==> config.mk <==
export PLATFORM = ihp-sg13g2
export DESIGN_NAME = wb_vmon_m2h_endpoint
export DESIGN_NICKNAME = d
export VERILOG_FILES = /design/src/rtl/vmon_wb_pkg.sv /design/src/rtl/vmon_byte_fifo.sv /design/src/rtl/wb_vmon_m2h_endpoint.sv
export SDC_FILE = /design/constraint.sdc
export NUM_CORES = 1
export LEC_CHECK = 0
export BUFFER_PORTS_ARGS = -buffer_cell sg13g2_buf_2
export CAP_MARGIN = 10
export CORE_UTILIZATION = 43
export CTS_CLUSTER_DIAMETER = 120
export DETAILED_ROUTE_END_ITERATION = 12
export GPL_TIMING_DRIVEN = 0
export PLACE_DENSITY_LB_ADDON = 0.08
export SETUP_SLACK_MARGIN = 0.5
export SYNTH_ARGS = -nofsm -noshare
export SYNTH_HDL_FRONTEND = slang
export SYNTH_SLANG_ARGS = --single-unit
==> constraint.sdc <==
create_clock -name clk_i -period 4.7 [get_ports clk_i]
set_clock_uncertainty 0.1 [all_clocks]
set_input_delay 1.41 -clock clk_i [delete_from_list [all_inputs] [get_ports clk_i]]
set_output_delay 1.41 -clock clk_i [all_outputs]
set_load 0.005 [all_outputs]
==> src/rtl/vmon_wb_pkg.sv <==
// vmon_wb_pkg: shared register offsets, FSM states and byte-lane decode for the vmon m2h endpoint.
package vmon_wb_pkg;
  localparam int REG_DATA_OFS = 0;
  localparam int REG_STATUS_OFS = 4;

  typedef enum logic [1:0] {IDLE, WAIT_SPACE, UNPACK, RESP} state_e;

  typedef struct packed {
    logic            legal;
    logic [2:0]      n;
    logic [3:0][1:0] lane;
  } sel_info_t;

  // Lanes are listed lowest first; only naturally aligned 1/2/4-byte selects are accepted.
  function automatic sel_info_t sel_decode(input logic [3:0] sel);
    sel_info_t r;
    r = '0;
    r.legal = 1'b1;
    r.n = 3'd1;
    case (sel)
      4'b0001: r.lane[0] = 2'd0;
      4'b0010: r.lane[0] = 2'd1;
      4'b0100: r.lane[0] = 2'd2;
      4'b1000: r.lane[0] = 2'd3;
      4'b0011: begin r.n = 3'd2; r.lane[0] = 2'd0; r.lane[1] = 2'd1; end
      4'b1100: begin r.n = 3'd2; r.lane[0] = 2'd2; r.lane[1] = 2'd3; end
      4'b1111: begin r.n = 3'd4; r.lane = {2'd3, 2'd2, 2'd1, 2'd0}; end
      default: begin r.legal = 1'b0; r.n = 3'd0; end
    endcase
    return r;
  endfunction
endpackage

==> src/rtl/vmon_byte_fifo.sv <==
// vmon_byte_fifo: byte FIFO with simultaneous push/pop and an occupancy counter.
module vmon_byte_fifo #(
  parameter int DEPTH = 64
) (
  input  logic                     clk_i,
  input  logic                     rstn_i,
  input  logic                     push,
  input  logic [7:0]               push_dat,
  input  logic                     pop,
  output logic [7:0]               head,
  output logic [$clog2(DEPTH):0]   level,
  output logic                     full,
  output logic                     empty
);
  localparam int AW = $clog2(DEPTH);
  localparam int LW = AW + 1;

  if (DEPTH < 4 || (DEPTH & (DEPTH - 1)) != 0) begin : g_bad_depth
    $error("DEPTH must be a power of 2 and at least 4");
  end

  logic [7:0]    mem_q [DEPTH];
  logic [AW-1:0] wr_q, rd_q;
  logic [LW-1:0] level_q;
  logic          do_pop;

  assign do_pop = pop && !empty;
  assign empty  = level_q == '0;
  assign full   = level_q == LW'(DEPTH);
  assign level  = level_q;
  // Gate the head so the stream shows 0 rather than stale storage when empty.
  assign head   = empty ? 8'h00 : mem_q[rd_q];

  always_ff @(posedge clk_i) begin
    if (!rstn_i) begin
      wr_q    <= '0;
      rd_q    <= '0;
      level_q <= '0;
    end else begin
      if (push) wr_q <= wr_q + 1'b1;
      if (do_pop) rd_q <= rd_q + 1'b1;
      level_q <= level_q + LW'(push) - LW'(do_pop);
    end
  end

  always_ff @(posedge clk_i) begin
    if (push) mem_q[wr_q] <= push_dat;
  end

  always_ff @(posedge clk_i) begin
    if (rstn_i) assert (!(push && full));
  end
endmodule

==> src/rtl/wb_vmon_m2h_endpoint.sv <==
// wb_vmon_m2h_endpoint: Wishbone slave terminating vmon mailbox writes into a byte FIFO
// that drains to the m2h valid/ready byte stream; STATUS exposes FIFO occupancy.
module wb_vmon_m2h_endpoint
  import vmon_wb_pkg::*;
#(
  parameter int                      WB_ADDR_WIDTH = 32,
  parameter int                      WB_DATA_WIDTH = 32,
  parameter logic [WB_ADDR_WIDTH-1:0] ADDRESS      = '0,
  parameter int                      FIFO_DEPTH    = 64
) (
  input  logic                         clk_i,
  input  logic                         rstn_i,
  input  logic [WB_ADDR_WIDTH-1:0]     ADR,
  input  logic [WB_DATA_WIDTH-1:0]     DAT_W,
  output logic [WB_DATA_WIDTH-1:0]     DAT_R,
  input  logic                         CYC,
  input  logic                         STB,
  input  logic                         WE,
  input  logic [WB_DATA_WIDTH/8-1:0]   SEL,
  output logic                         ACK,
  output logic                         ERR,
  output logic [7:0]                   m2h_dat,
  output logic                         m2h_valid,
  input  logic                         m2h_ready,
  output logic [$clog2(FIFO_DEPTH):0]  level
);
  localparam int LW = $clog2(FIFO_DEPTH) + 1;

  if (WB_DATA_WIDTH != 32) begin : g_bad_dw
    $error("WB_DATA_WIDTH must be 32");
  end

  state_e        state_q, state_d;
  sel_info_t     sel_q, sel_d, dec;
  logic [31:0]   dat_q, dat_d, dat_r_q, dat_r_d;
  logic [1:0]    idx_q, idx_d;
  logic          ack_q, ack_d, err_q, err_d;
  logic          req, hit, is_status, push, full, empty;
  logic [7:0]    push_dat;
  logic [LW-1:0] space;
  logic          unused_adr;

  assign unused_adr = ^ADR[1:0];
  assign req        = CYC && STB;
  assign hit        = req && ADR[WB_ADDR_WIDTH-1:3] == ADDRESS[WB_ADDR_WIDTH-1:3];
  assign is_status  = ADR[2] == 1'(REG_STATUS_OFS >> 2);
  assign dec        = sel_decode(SEL);
  assign space      = LW'(FIFO_DEPTH) - level;
  assign push_dat   = dat_q[{sel_q.lane[idx_q], 3'b000} +: 8];

  always_comb begin
    state_d = state_q;
    sel_d   = sel_q;
    dat_d   = dat_q;
    dat_r_d = dat_r_q;
    idx_d   = idx_q;
    ack_d   = 1'b0;
    err_d   = 1'b0;
    push    = 1'b0;
    case (state_q)
      IDLE: if (hit) begin
        if (is_status) begin
          ack_d   = 1'b1;
          dat_r_d = WE ? 32'h0 : {full, empty, {(30-LW){1'b0}}, level};
          state_d = RESP;
        end else if (WE && dec.legal) begin
          sel_d   = dec;
          dat_d   = DAT_W;
          idx_d   = 2'd0;
          state_d = space >= LW'(dec.n) ? UNPACK : WAIT_SPACE;
        end else begin
          err_d   = 1'b1;
          state_d = RESP;
        end
      end
      WAIT_SPACE: state_d = !req ? IDLE : (space >= LW'(sel_q.n) ? UNPACK : WAIT_SPACE);
      UNPACK: begin
        push  = 1'b1;
        idx_d = idx_q + 2'd1;
        if ({1'b0, idx_q} == sel_q.n - 3'd1) begin
          ack_d   = 1'b1;
          state_d = RESP;
        end
      end
      RESP: begin
        dat_r_d = 32'h0;
        state_d = IDLE;
      end
      default: state_d = IDLE;
    endcase
  end

  always_ff @(posedge clk_i) begin
    if (!rstn_i) begin
      state_q <= IDLE;
      sel_q   <= '0;
      dat_q   <= '0;
      dat_r_q <= '0;
      idx_q   <= '0;
      ack_q   <= 1'b0;
      err_q   <= 1'b0;
    end else begin
      state_q <= state_d;
      sel_q   <= sel_d;
      dat_q   <= dat_d;
      dat_r_q <= dat_r_d;
      idx_q   <= idx_d;
      ack_q   <= ack_d;
      err_q   <= err_d;
    end
  end

  assign ACK       = ack_q;
  assign ERR       = err_q;
  assign DAT_R     = dat_r_q;
  assign m2h_valid = !empty;

  vmon_byte_fifo #(.DEPTH(FIFO_DEPTH)) u_fifo (
    .clk_i    (clk_i),
    .rstn_i   (rstn_i),
    .push     (push),
    .push_dat (push_dat),
    .pop      (m2h_valid && m2h_ready),
    .head     (m2h_dat),
    .level    (level),
    .full     (full),
    .empty    (empty)
  );
endmodule

==> flow_summary.yaml, run 1 <==
layout:
  final_cells: 2985
  drive_above_1_share_pct: 14.2
  seq_area_sq_mm: 0.0290
  final_core_util_pct: 52.6
  final_nets: 3054
  areaGrowthSynthToFinish_pct: 21.1
  diodes: 0
  layout_common_cells: "591 x dfrbpq_1, 591 x tiehi, 522 x mux2_1"
  multi_input_area_sq_mm: 0.0200
  nFillCells: 6214
logic_synthesis:
  synth_seq_cells: 591
  netlist.area_leader.share_pct: 55.8
  yosysWarnings: 1
  synth_area_sq_mm: 0.0519
  synth_xor_area_share_pct: 0.503
  yosysSeqAreaShare_pct: 55.8
  synth_cells: 2060
  avgSynthCellArea_sq_um: 25.2
  yosys.area_share.simple_pct: 5.97
  synth_comb_area_leader: "multiplexers"
  synth_compound_area_share_pct: 2.63
  synth_top_cell_by_area: "dfrbpq_1"
  synth_cell_types: 38
  synth_area_leaders: "dfrbpq_1 56%, mux2_1 18%, mux4_1 11%"
  dominantRegCellSynth: "dfrbpq_1"
  synthMuxAreaShare_pct: 29.4
setup_path:
  cp_slowest_stage_delay_ps: 320
  reg2regPathDepth: 12
  r2r-start: "idx_q[0]"
  arrival_ps: 2540
  critPathMostFrequentCell: "buf_4"
  crit_fanout: 8
  critPathLaunchType: "flip-flop"
  cp_top_family: "buffers and inverters"
  path_class: "reg -> out"
  reg2reg_to: "u_fifo.mem_q[36][2]"
  critPathCaptureType: "primary output"
  cp_slowest_cell: "o21ai_1"
  crit_buf_inv: 6
  worst-r2r-setup-slack_ps: 2330
  cp_data_required_time_ps: 3190
  path_cells: "buf_4, buf_2, buf_4, buf_1, buf_4, mux4_1, o21ai_1, a21oi_1, o21ai_1, a21oi_2, buf_2"
power:
  p_per_area_mw_per_mm2: 207
  power.internal_uw: 10600
  power_leakage_uw: 3.95
  sequentialPowerShare_pct: 53.0
  irDropWorstVdd_uv: 7190
  netSwitchingFraction_pct: 18.5
  pwr-share-clk_pct: 35.1
  comb_power_share_pct: 11.9
  p_switching_uw: 2400
global_routing:
  grt_pass1_vias: 19732
  antenna_found_initial: 0
  overflow: 0
  grt_max_degree: 17
  grt_first_pass_wirelength_mm: 179
  track_usage_pct: 11.4
cts:
  cts_root_buf: "buf_16"
  cts_buffer_depth: 3
  cts.sink_count: 591
  h-tree-depth: 4
  clk_latency_ps: 350
  cts_setup_buffers: 0
  path_clk_slew_ps: 30
  cts_made_buffers: 91
  cts_tree: "built"
routing:
  via_per_inst: 6.17
  dr.pass1.iters: 5
  drtAntennaViolNets: 0
  totalWireLength_mm: 130
  num_vias: 18431
  drt-wirelength-per-cell_um: 43.4
  drt_iter0_drc: 1118
  drc_errors: 0
sta:
  slew_headroom_pct: 75.1
  worstMarginPinSlew_ps: 623
  rsz0062_at_grt: "false"
  setup-violations-final: 0
  clock.fmax_mhz: 247
  period_share_pct: 86.2
  period_needed_ps: 4050
  slew_viol_final: 0
  hold_violations: 0
  drv_fanout: 1
floorplan:
  die_y_um: 382
  rows: 91
  tap_cells: 0
  initial_core_util_pct: 43.5
  die-area_sq_mm: 0.146
  pin_count: 124
  die_width_um: 382
  coreArea_sq_mm: 0.119
placement:
  place_inst: 2886
  hpwlAfterDp_mm: 98.6
  port_buffers: 91
  gp_congestion: 0.564
min_path:
  min_path_cells: 2
  hold_class: "reg -> reg"
  holdCritStartpoint: "dat_q[7]"
  min_to: "dat_q[7]"
run_status:
  violations: "fanout limit"
  status: "finished, violations left"
run:
  drv_cap: 0
## cell usage after synthesis (8+ instances only)
| library cell | number |
|---|---|
| a21oi_1 | 74 |
| a221oi_1 | 12 |
| a22oi_1 | 9 |
| buf_1 | 75 |
| buf_2 | 96 |
| buf_4 | 82 |
| dfrbpq_1 | 591 |
| inv_1 | 18 |
| mux2_1 | 522 |
| mux4_1 | 152 |
| nand2_1 | 68 |
| nand2b_1 | 69 |
| nand3_1 | 34 |
| nand3b_1 | 10 |
| nor2_1 | 93 |
| nor2b_1 | 16 |
| nor3_1 | 19 |
| nor4_1 | 8 |
| o21ai_1 | 41 |
| xnor2_1 | 13 |
## power groups by stage
stage	Combinational, uW	Clock [uW]	Sequential, uW
after floorplan	920	0	6940
after global placement	1360	0	6940
after detailed placement	1510	0	6940
after CTS	1540	4570	6890
after global routing	1650	4760	6890
final	1550	4570	6890
## registers in the layout, summed over array words and instances, names as in the netlist, 6 cells and up, named ones only
register and flops:
u_fifo.mem_q 512, dat_q 32, DAT_R 9, sel_q 7, u_fifo.level 7, u_fifo.rd_q 6, u_fifo.wr_q 6
## cell families after synthesis
logic type / count (synthesis)
other: 2
AO/OA/AOI/OAI: 140
flip-flops: 591
buffers and inverters: 282
multiplexers: 674
AND/OR/NAND/NOR: 353
XOR/XNOR: 18
## layer usage
layer   vias up  routed length, um  global-route usage (%)
Metal1     9243                  -                       -
Metal2     8754              64000                    26.1
Metal3      418              60700                    19.3
Metal4       16               4980                   0.756
Metal5        -                 44                       0
## per-stage QoR
stage                     total power (uW)  cell area [sq um]  setup TNS, ps  hold WS [ps]  setup slack, ps
after floorplan                       7850              56300              0           177             1880
after global placement                8300              57200              0           188              870
after detailed placement              8450              58100          -4120           194             -866
after CTS                            13000              62700              0           202              505
after global routing                 13300              62800              0           216              501
final                                13000              62800              0           201              650
## worst min-delay path: cells and delay by family, from the launching register on
| family | cells | cell delay [ps] |
|---|---|---|
| and+or+nand+nor | 1 | 40 |
| DFF | 1 | 180 |
| AOI/OAI and AO/OA | 1 | 50 |
## what timing repair did
| action | in CTS | in global routing |
|---|---|---|
| endpoints found under the hold margin | 0 | 0 |
| hold buffers | 0 | 0 |
| pin swaps | 2 | 2 |
| gates resized for setup | 65 | 14 |
| setup endpoints to repair | 8 | 7 |
## how the worst max path moves through the flow
stage	startpoint	end	slack [ps]	cells past startpoint
detailed placement	flip-flop	m2h_dat[2]	-870	13
finish	flip-flop	m2h_dat[5]	650	11
CTS	flip-flop	m2h_dat[5]	500	11
global route	flip-flop	m2h_dat[3]	500	13
global placement	flip-flop	m2h_dat[2]	870	8
floorplan	ADR[27]	sel_q[9]	1880	9
## layout make-up
type / instances / share of cell area, %
flip-flops and latches: 591 / 46.1
multi-input cells: 1185 / 31.9
tie cells: 614 / 7.09
clock buffers: 97 / 7.00
plain buffers: 261 / 4.55
repair buffers: 215 / 3.19
inverters: 21 / 0.196
clock inverters: 1 / 0.00867
No activity file was read; power rests on OpenSTA's default activity.
==> inputs of run 2 (changes only) <==
--- a/config.mk
+++ b/config.mk
@@ -5,8 +5,9 @@
 export SDC_FILE = /design/constraint.sdc
 export NUM_CORES = 1
 export LEC_CHECK = 0
+export ABC_AREA = 1
 export BUFFER_PORTS_ARGS = -buffer_cell sg13g2_buf_2
-export CAP_MARGIN = 10
+export CAP_MARGIN = 20
 export CORE_UTILIZATION = 43
 export CTS_CLUSTER_DIAMETER = 120
 export DETAILED_ROUTE_END_ITERATION = 12
==> constraint.sdc (replaced) <==
create_clock -name clk_i -period 3.74 [get_ports clk_i]
set_clock_uncertainty 0.1 [all_clocks]
set_input_delay 1.122 -clock clk_i [delete_from_list [all_inputs] [get_ports clk_i]]
set_output_delay 1.122 -clock clk_i [all_outputs]
set_load 0.005 [all_outputs]
==> flow_summary.yaml, run 2 <==
power:
  comb_power_share_pct: 11.9
  irDropWorstVdd_uv: 8360
  power.internal_uw: 13100
  pwr-share-clk_pct: 35.4
  power_uw: 16400
  power_leakage_uw: 3.93
  p_per_area_mw_per_mm2: 236
  p_switching_uw: 3270
  netSwitchingFraction_pct: 20.0
  sequentialPowerShare_pct: 52.7
floorplan:
  coreArea_sq_mm: 0.125
  pin_count: 124
  rows: 93
  die-area_sq_mm: 0.153
  die_y_um: 391
  die_width_um: 391
  initial_core_util_pct: 43.6
  tap_cells: 0
logic_synthesis:
  yosys.cell_count.top_type: "o21ai_1"
  synthTopCellsByCount: "761 x o21ai_1, 646 x nand2_1, 591 x dfrbpq_1"
  avgSynthCellArea_sq_um: 15.9
  dominantRegCellSynth: "dfrbpq_1"
  synth_cells: 3435
  yosysWarnings: 1
  netlist.area_leader.share_pct: 53.1
  synth_area_leaders: "dfrbpq_1 53%, o21ai_1 13%, nand2_1 8.6%"
  synth_top_cell_by_area: "dfrbpq_1"
  synth_cell_types: 36
  synth_area_sq_mm: 0.0546
  synth_seq_cells: 591
  yosysSeqAreaShare_pct: 53.1
run_status:
  status: "finished, violations left"
  violations: "fanout limit"
global_routing:
  overflow: 0
  grt_max_degree: 17
  track_usage_pct: 15.6
  grt_first_pass_wirelength_mm: 251
  grt_pass1_vias: 27230
  antenna_found_initial: 0
layout:
  multi_input_area_sq_mm: 0.0197
  nFillCells: 6845
  final_nets: 4583
  layout_commonest_cell: "o21ai_1"
  largest_reg_flops: 512
  seq_area_sq_mm: 0.0290
  diodes: 0
  areaGrowthSynthToFinish_pct: 27.3
  top_register: "u_fifo.mem_q"
  layout_common_cells: "761 x o21ai_1, 645 x nand2_1, 591 x tiehi"
  drive_above_1_share_pct: 14.8
sta:
  worstMarginPinSlew_ps: 730
  hold_violations: 0
  period_share_pct: 93.1
  finalSetupTns_ps: 0
  slew_headroom_pct: 70.9
  period_needed_ps: 3480
  whs_ps: 181
  clock.fmax_mhz: 287
  drv_fanout: 1
  setup-violations-final: 0
  slew_viol_final: 0
  rsz0062_at_grt: "true"
setup_path:
  cp_data_required_time_ps: 2520
  path_class: "reg -> out"
  critPathCaptureType: "primary output"
  critPathLaunchType: "flip-flop"
  arrival_ps: 2260
  crit_fanout: 8
routing:
  wl_metal4_mm: 18.3
  drc_errors: 0
  dr.pass1.iters: 6
  wl_metal3_mm: 89.4
  totalWireLength_mm: 188
  via_per_inst: 6.37
  wl_metal2_mm: 78.8
  num_vias: 28770
  drtAntennaViolNets: 0
  drt-wirelength-per-cell_um: 41.7
  top_layer: "Metal5"
  drt_iter0_drc: 2931
cts:
  h-tree-depth: 4
  cts_made_buffers: 91
  hold_buffers: 0
  cts_tree: "built"
  path_clk_slew_ps: 20
  cts.sink_count: 591
  clk_latency_ps: 340
  cts_root_buf: "buf_16"
  cts_buffer_depth: 3
placement:
  gp_congestion: 0.606
  hpwlAfterDp_mm: 145
  port_buffers: 97
run:
  drv_cap: 0
min_path:
  hold_class: "reg -> reg"
==> run 2: critical path, stage by stage, from the launching register on <==
cell and delay (ps):
dfrbpq_2 220, buf_8 90, buf_16 70, buf_16 70, buf_16 70, buf_16 70, buf_16 70, buf_8 70
buf_16 70, a21o_1 90, a21oi_1 30, o21ai_1 240, nand3_1 290, nand3_1 100, nand3_1 100, a21oi_2 130
buf_2 120
==> run 2: path summary, 6_finish.rpt <==
check | startpoint | end | slack, ps | cells past startpoint
worst max-delay path | flip-flop | m2h_dat[3] | 260 | 16
worst min register to register | u_fifo.rd_q[5] | u_fifo.rd_q[5] | 180 | 1
worst max register to register | state_q[1] | u_fifo.mem_q[31][3] | 1030 | 17
worst min-delay path | u_fifo.rd_q[5] | u_fifo.rd_q[5] | 180 | 1
==> run 2: area by class of cell <==
type,instances,share of cell area (%)
buffer,370,8.14
clock buffer,97,6.33
clock inverter,1,0.00783
inverter,223,1.80
multi-input combinational,2249,28.4
sequential,591,41.7
tie,614,6.41
timing repair buffer,369,7.23
==> run 2: cell families after synthesis <==
| logic type | count (synthesis) | synth area share, % |
|---|---|---|
| simple gates | 1048 | 15.3 |
| mux | 4 | 0.133 |
| xor+xnor | 6 | 0.160 |
| buf+inv | 593 | 11.0 |
| other cells | 2 | 0.0266 |
| compound gates | 1191 | 20.3 |
| flops | 591 | 53.1 |
==> run 2: routing by layer <==
layer,global-route usage (%),vias to the layer above
Metal1,-,13464
Metal2,33.1,13531
Metal3,27.2,1641
Metal4,2.42,134
Metal5,0.180,-
==> run 2: power by group through the flow <==
stage	Sequential, uW	Combinational, uW	Clock [uW]
floorplan	8700	839	0
global placement	8710	1450	0
detailed placement	8710	1560	0
CTS	8640	1820	5780
global route	8640	2040	6020
finish	8640	1950	5810
==> run 2: what timing repair did <==
action / CTS / global route
endpoints found under the setup margin: 8 / 8
cloned: 0 / 0
gates resized for setup: 415 / 64
pin swaps: 59 / 54
endpoints found under the hold margin: 0 / 0
setup buffers: 12 / 8
==> run 2: metrics by stage <==
stage	util, %	area (sq um)	worst slack, ps	cells
after floorplan	-	59000	1470	4047
after global placement	47.9	59900	0.300	4144
after detailed placement	49.4	61700	-633	4396
after CTS	55.0	68800	277	4506
after global routing	55.6	69500	150	4514
final	55.6	69500	256	4514
==> inputs of run 3 (changes only) <==
--- a/config.mk
+++ b/config.mk
@@ -8,7 +8,7 @@
 export ABC_AREA = 1
 export BUFFER_PORTS_ARGS = -buffer_cell sg13g2_buf_2
 export CAP_MARGIN = 20
-export CORE_UTILIZATION = 43
+export CORE_UTILIZATION = 61
 export CTS_CLUSTER_DIAMETER = 120
 export DETAILED_ROUTE_END_ITERATION = 12
 export GPL_TIMING_DRIVEN = 0
==> flow_summary.yaml, run 3 (same netlist as run 2, synthesis figures left out) <==
run_status:
  status: "finished, violations left"
  violations: "fanout limit"
power:
  p_per_area_mw_per_mm2: 234
  sequentialPowerShare_pct: 52.9
  comb_power_share_pct: 12.0
  irDropWorstVdd_uv: 4280
  p_switching_uw: 3220
  netSwitchingFraction_pct: 19.7
  pwr-share-clk_pct: 35.1
  power.internal_uw: 13100
  power_leakage_uw: 1.69
sta:
  slew_viol_final: 0
  hold_violations: 0
  drv_fanout: 1
  period_needed_ps: 3570
  clock.fmax_mhz: 280
  period_share_pct: 95.5
  rsz0062_at_grt: "true"
  setup-violations-final: 0
  worstMarginPinSlew_ps: 602
  slew_headroom_pct: 76.0
  setup_slack_ps: 167
floorplan:
  rows: 78
  tap_cells: 0
  coreArea_sq_mm: 0.0880
  die_y_um: 334
  initial_core_util_pct: 62.0
  die-area_sq_mm: 0.112
  pin_count: 124
  die_width_um: 334
global_routing:
  track_usage_pct: 20.6
  grt_first_pass_wirelength_mm: 247
  grt_pass1_vias: 28193
  overflow: 0
  grt_max_degree: 17
  antenna_found_initial: 0
cts:
  clk_latency_ps: 350
  path_clk_slew_ps: 20
  cts_made_buffers: 91
  hold_buffers: 0
  cts_tree: "built"
  h-tree-depth: 4
  cts.sink_count: 591
  cts_root_buf: "buf_16"
  cts_buffer_depth: 3
setup_path:
  cp_slowest_cell: "nand3_1"
  critPathCaptureType: "primary output"
  critPathMostFrequentCell: "nand3_1"
  cp_slowest_stage_delay_ps: 320
  cp_data_required_time_ps: 2520
  path_cells: "inv_4, buf_8, buf_8, buf_1, buf_4, nand2_1, a22oi_1, nand2b_1, nand3_1, nand3_1, nand3_1, a21oi_2, buf_2"
  worst-r2r-setup-slack_ps: 1030
  crit_fanout: 8
  path_class: "reg -> out"
  critPathLaunchType: "flip-flop"
  arrival_ps: 2350
routing:
  drtAntennaViolNets: 0
  drt_iter0_drc: 4110
  drc_errors: 0
  drt-wirelength-per-cell_um: 40.9
  wl_metal3_mm: 76.8
  totalWireLength_mm: 185
  wl_metal2_mm: 69.1
  via_per_inst: 6.84
  num_vias: 30930
  dr.pass1.iters: 6
  wl_metal4_mm: 33.5
placement:
  dp_worst_setup_slack_ps: -240
  gp_congestion: 0.644
  port_buffers: 97
  hpwlAfterDp_mm: 133
  place_inst: 4396
layout:
  final_nets: 4593
  largest_reg_flops: 512
  final_cells: 4524
  top_register: "u_fifo.mem_q"
  layout_commonest_cell: "o21ai_1"
  layout_common_cells: "761 x o21ai_1, 644 x nand2_1, 591 x tiehi"
  areaGrowthSynthToFinish_pct: 28.0
  drive_above_1_share_pct: 14.9
  diodes: 0
min_path:
  hold_class: "reg -> reg"
run:
  drv_cap: 0
run 3: cell types whose count changed in the layout (fill, tap and decap cells not counted), sizes merged:
cell	before	now
buf	836	846
run 3: routing by layer:
layer / vias to the layer above / global-route usage, % / share of wire (%)
Metal5: - / 0.772 / 3.1
Metal4: 579 / 6.54 / 18
Metal3: 2980 / 32.5 / 42
Metal2: 13901 / 44.2 / 37
Metal1: 13470 / - / -
run 3: path summary, 6_finish.rpt:
check                startpoint                 end  cells past startpoint
min          u_fifo.mem_q[9][2]  u_fifo.mem_q[9][2]                      2
max reg2reg            idx_q[0]  u_fifo.mem_q[4][2]                     16
min reg2reg  u_fifo.mem_q[9][2]  u_fifo.mem_q[9][2]                      2
max                   flip-flop          m2h_dat[4]                     13
run 3: power groups by stage:
stage	logic, uW	registers, uW	clock network (uW)
finish	1960	8630	5740
global route	2000	8630	5920
CTS	1760	8640	5690
detailed placement	1500	8700	0
global placement	1370	8700	0
floorplan	839	8700	0
run 3: repair_timing:
| item | 4_1_cts | 5_1_grt |
|---|---|---|
| gates cloned | 0 | 0 |
| setup endpoints to repair | 8 | 8 |
| pin swaps | 55 | 61 |
| setup buffers | 13 | 17 |
| resized for setup | 417 | 78 |
run 3: metrics by stage:
| stage | TNS, ps | util, % | total power (uW) | hold slack [ps] | area [sq um] |
|---|---|---|---|---|---|
| after floorplan | 0 | - | 9540 | 157 | 59000 |
| after global placement | 0 | 68.0 | 10100 | 175 | 59900 |
| after detailed placement | -1230 | 70.1 | 10200 | 180 | 61700 |
| after CTS | 0 | 78.3 | 16100 | 187 | 69000 |
| after global routing | 0 | 79.4 | 16600 | 199 | 69900 |
| final | 0 | 79.4 | 16300 | 188 | 69900 |
run 3: final cells by class:
cell class	count	area (sq um)
Sequential cell	591	29000
Multi-Input combinational cell	2249	19800
Fill cell	3494	18200
Buffer	370	5790
Timing Repair Buffer	379	5250
Tie cell	614	4460
Clock buffer	97	4400
Inverter	223	1250
Clock inverter	1	5.44
run 3: worst max-delay path, delay by kind of cell (launching register included):
| kind | cells | cell delay [ps] |
|---|---|---|
| and+or+nand+nor | 5 | 810 |
| buffers and inverters | 6 | 700 |
| DFF | 1 | 230 |
| AOI/OAI and AO/OA | 2 | 250 |
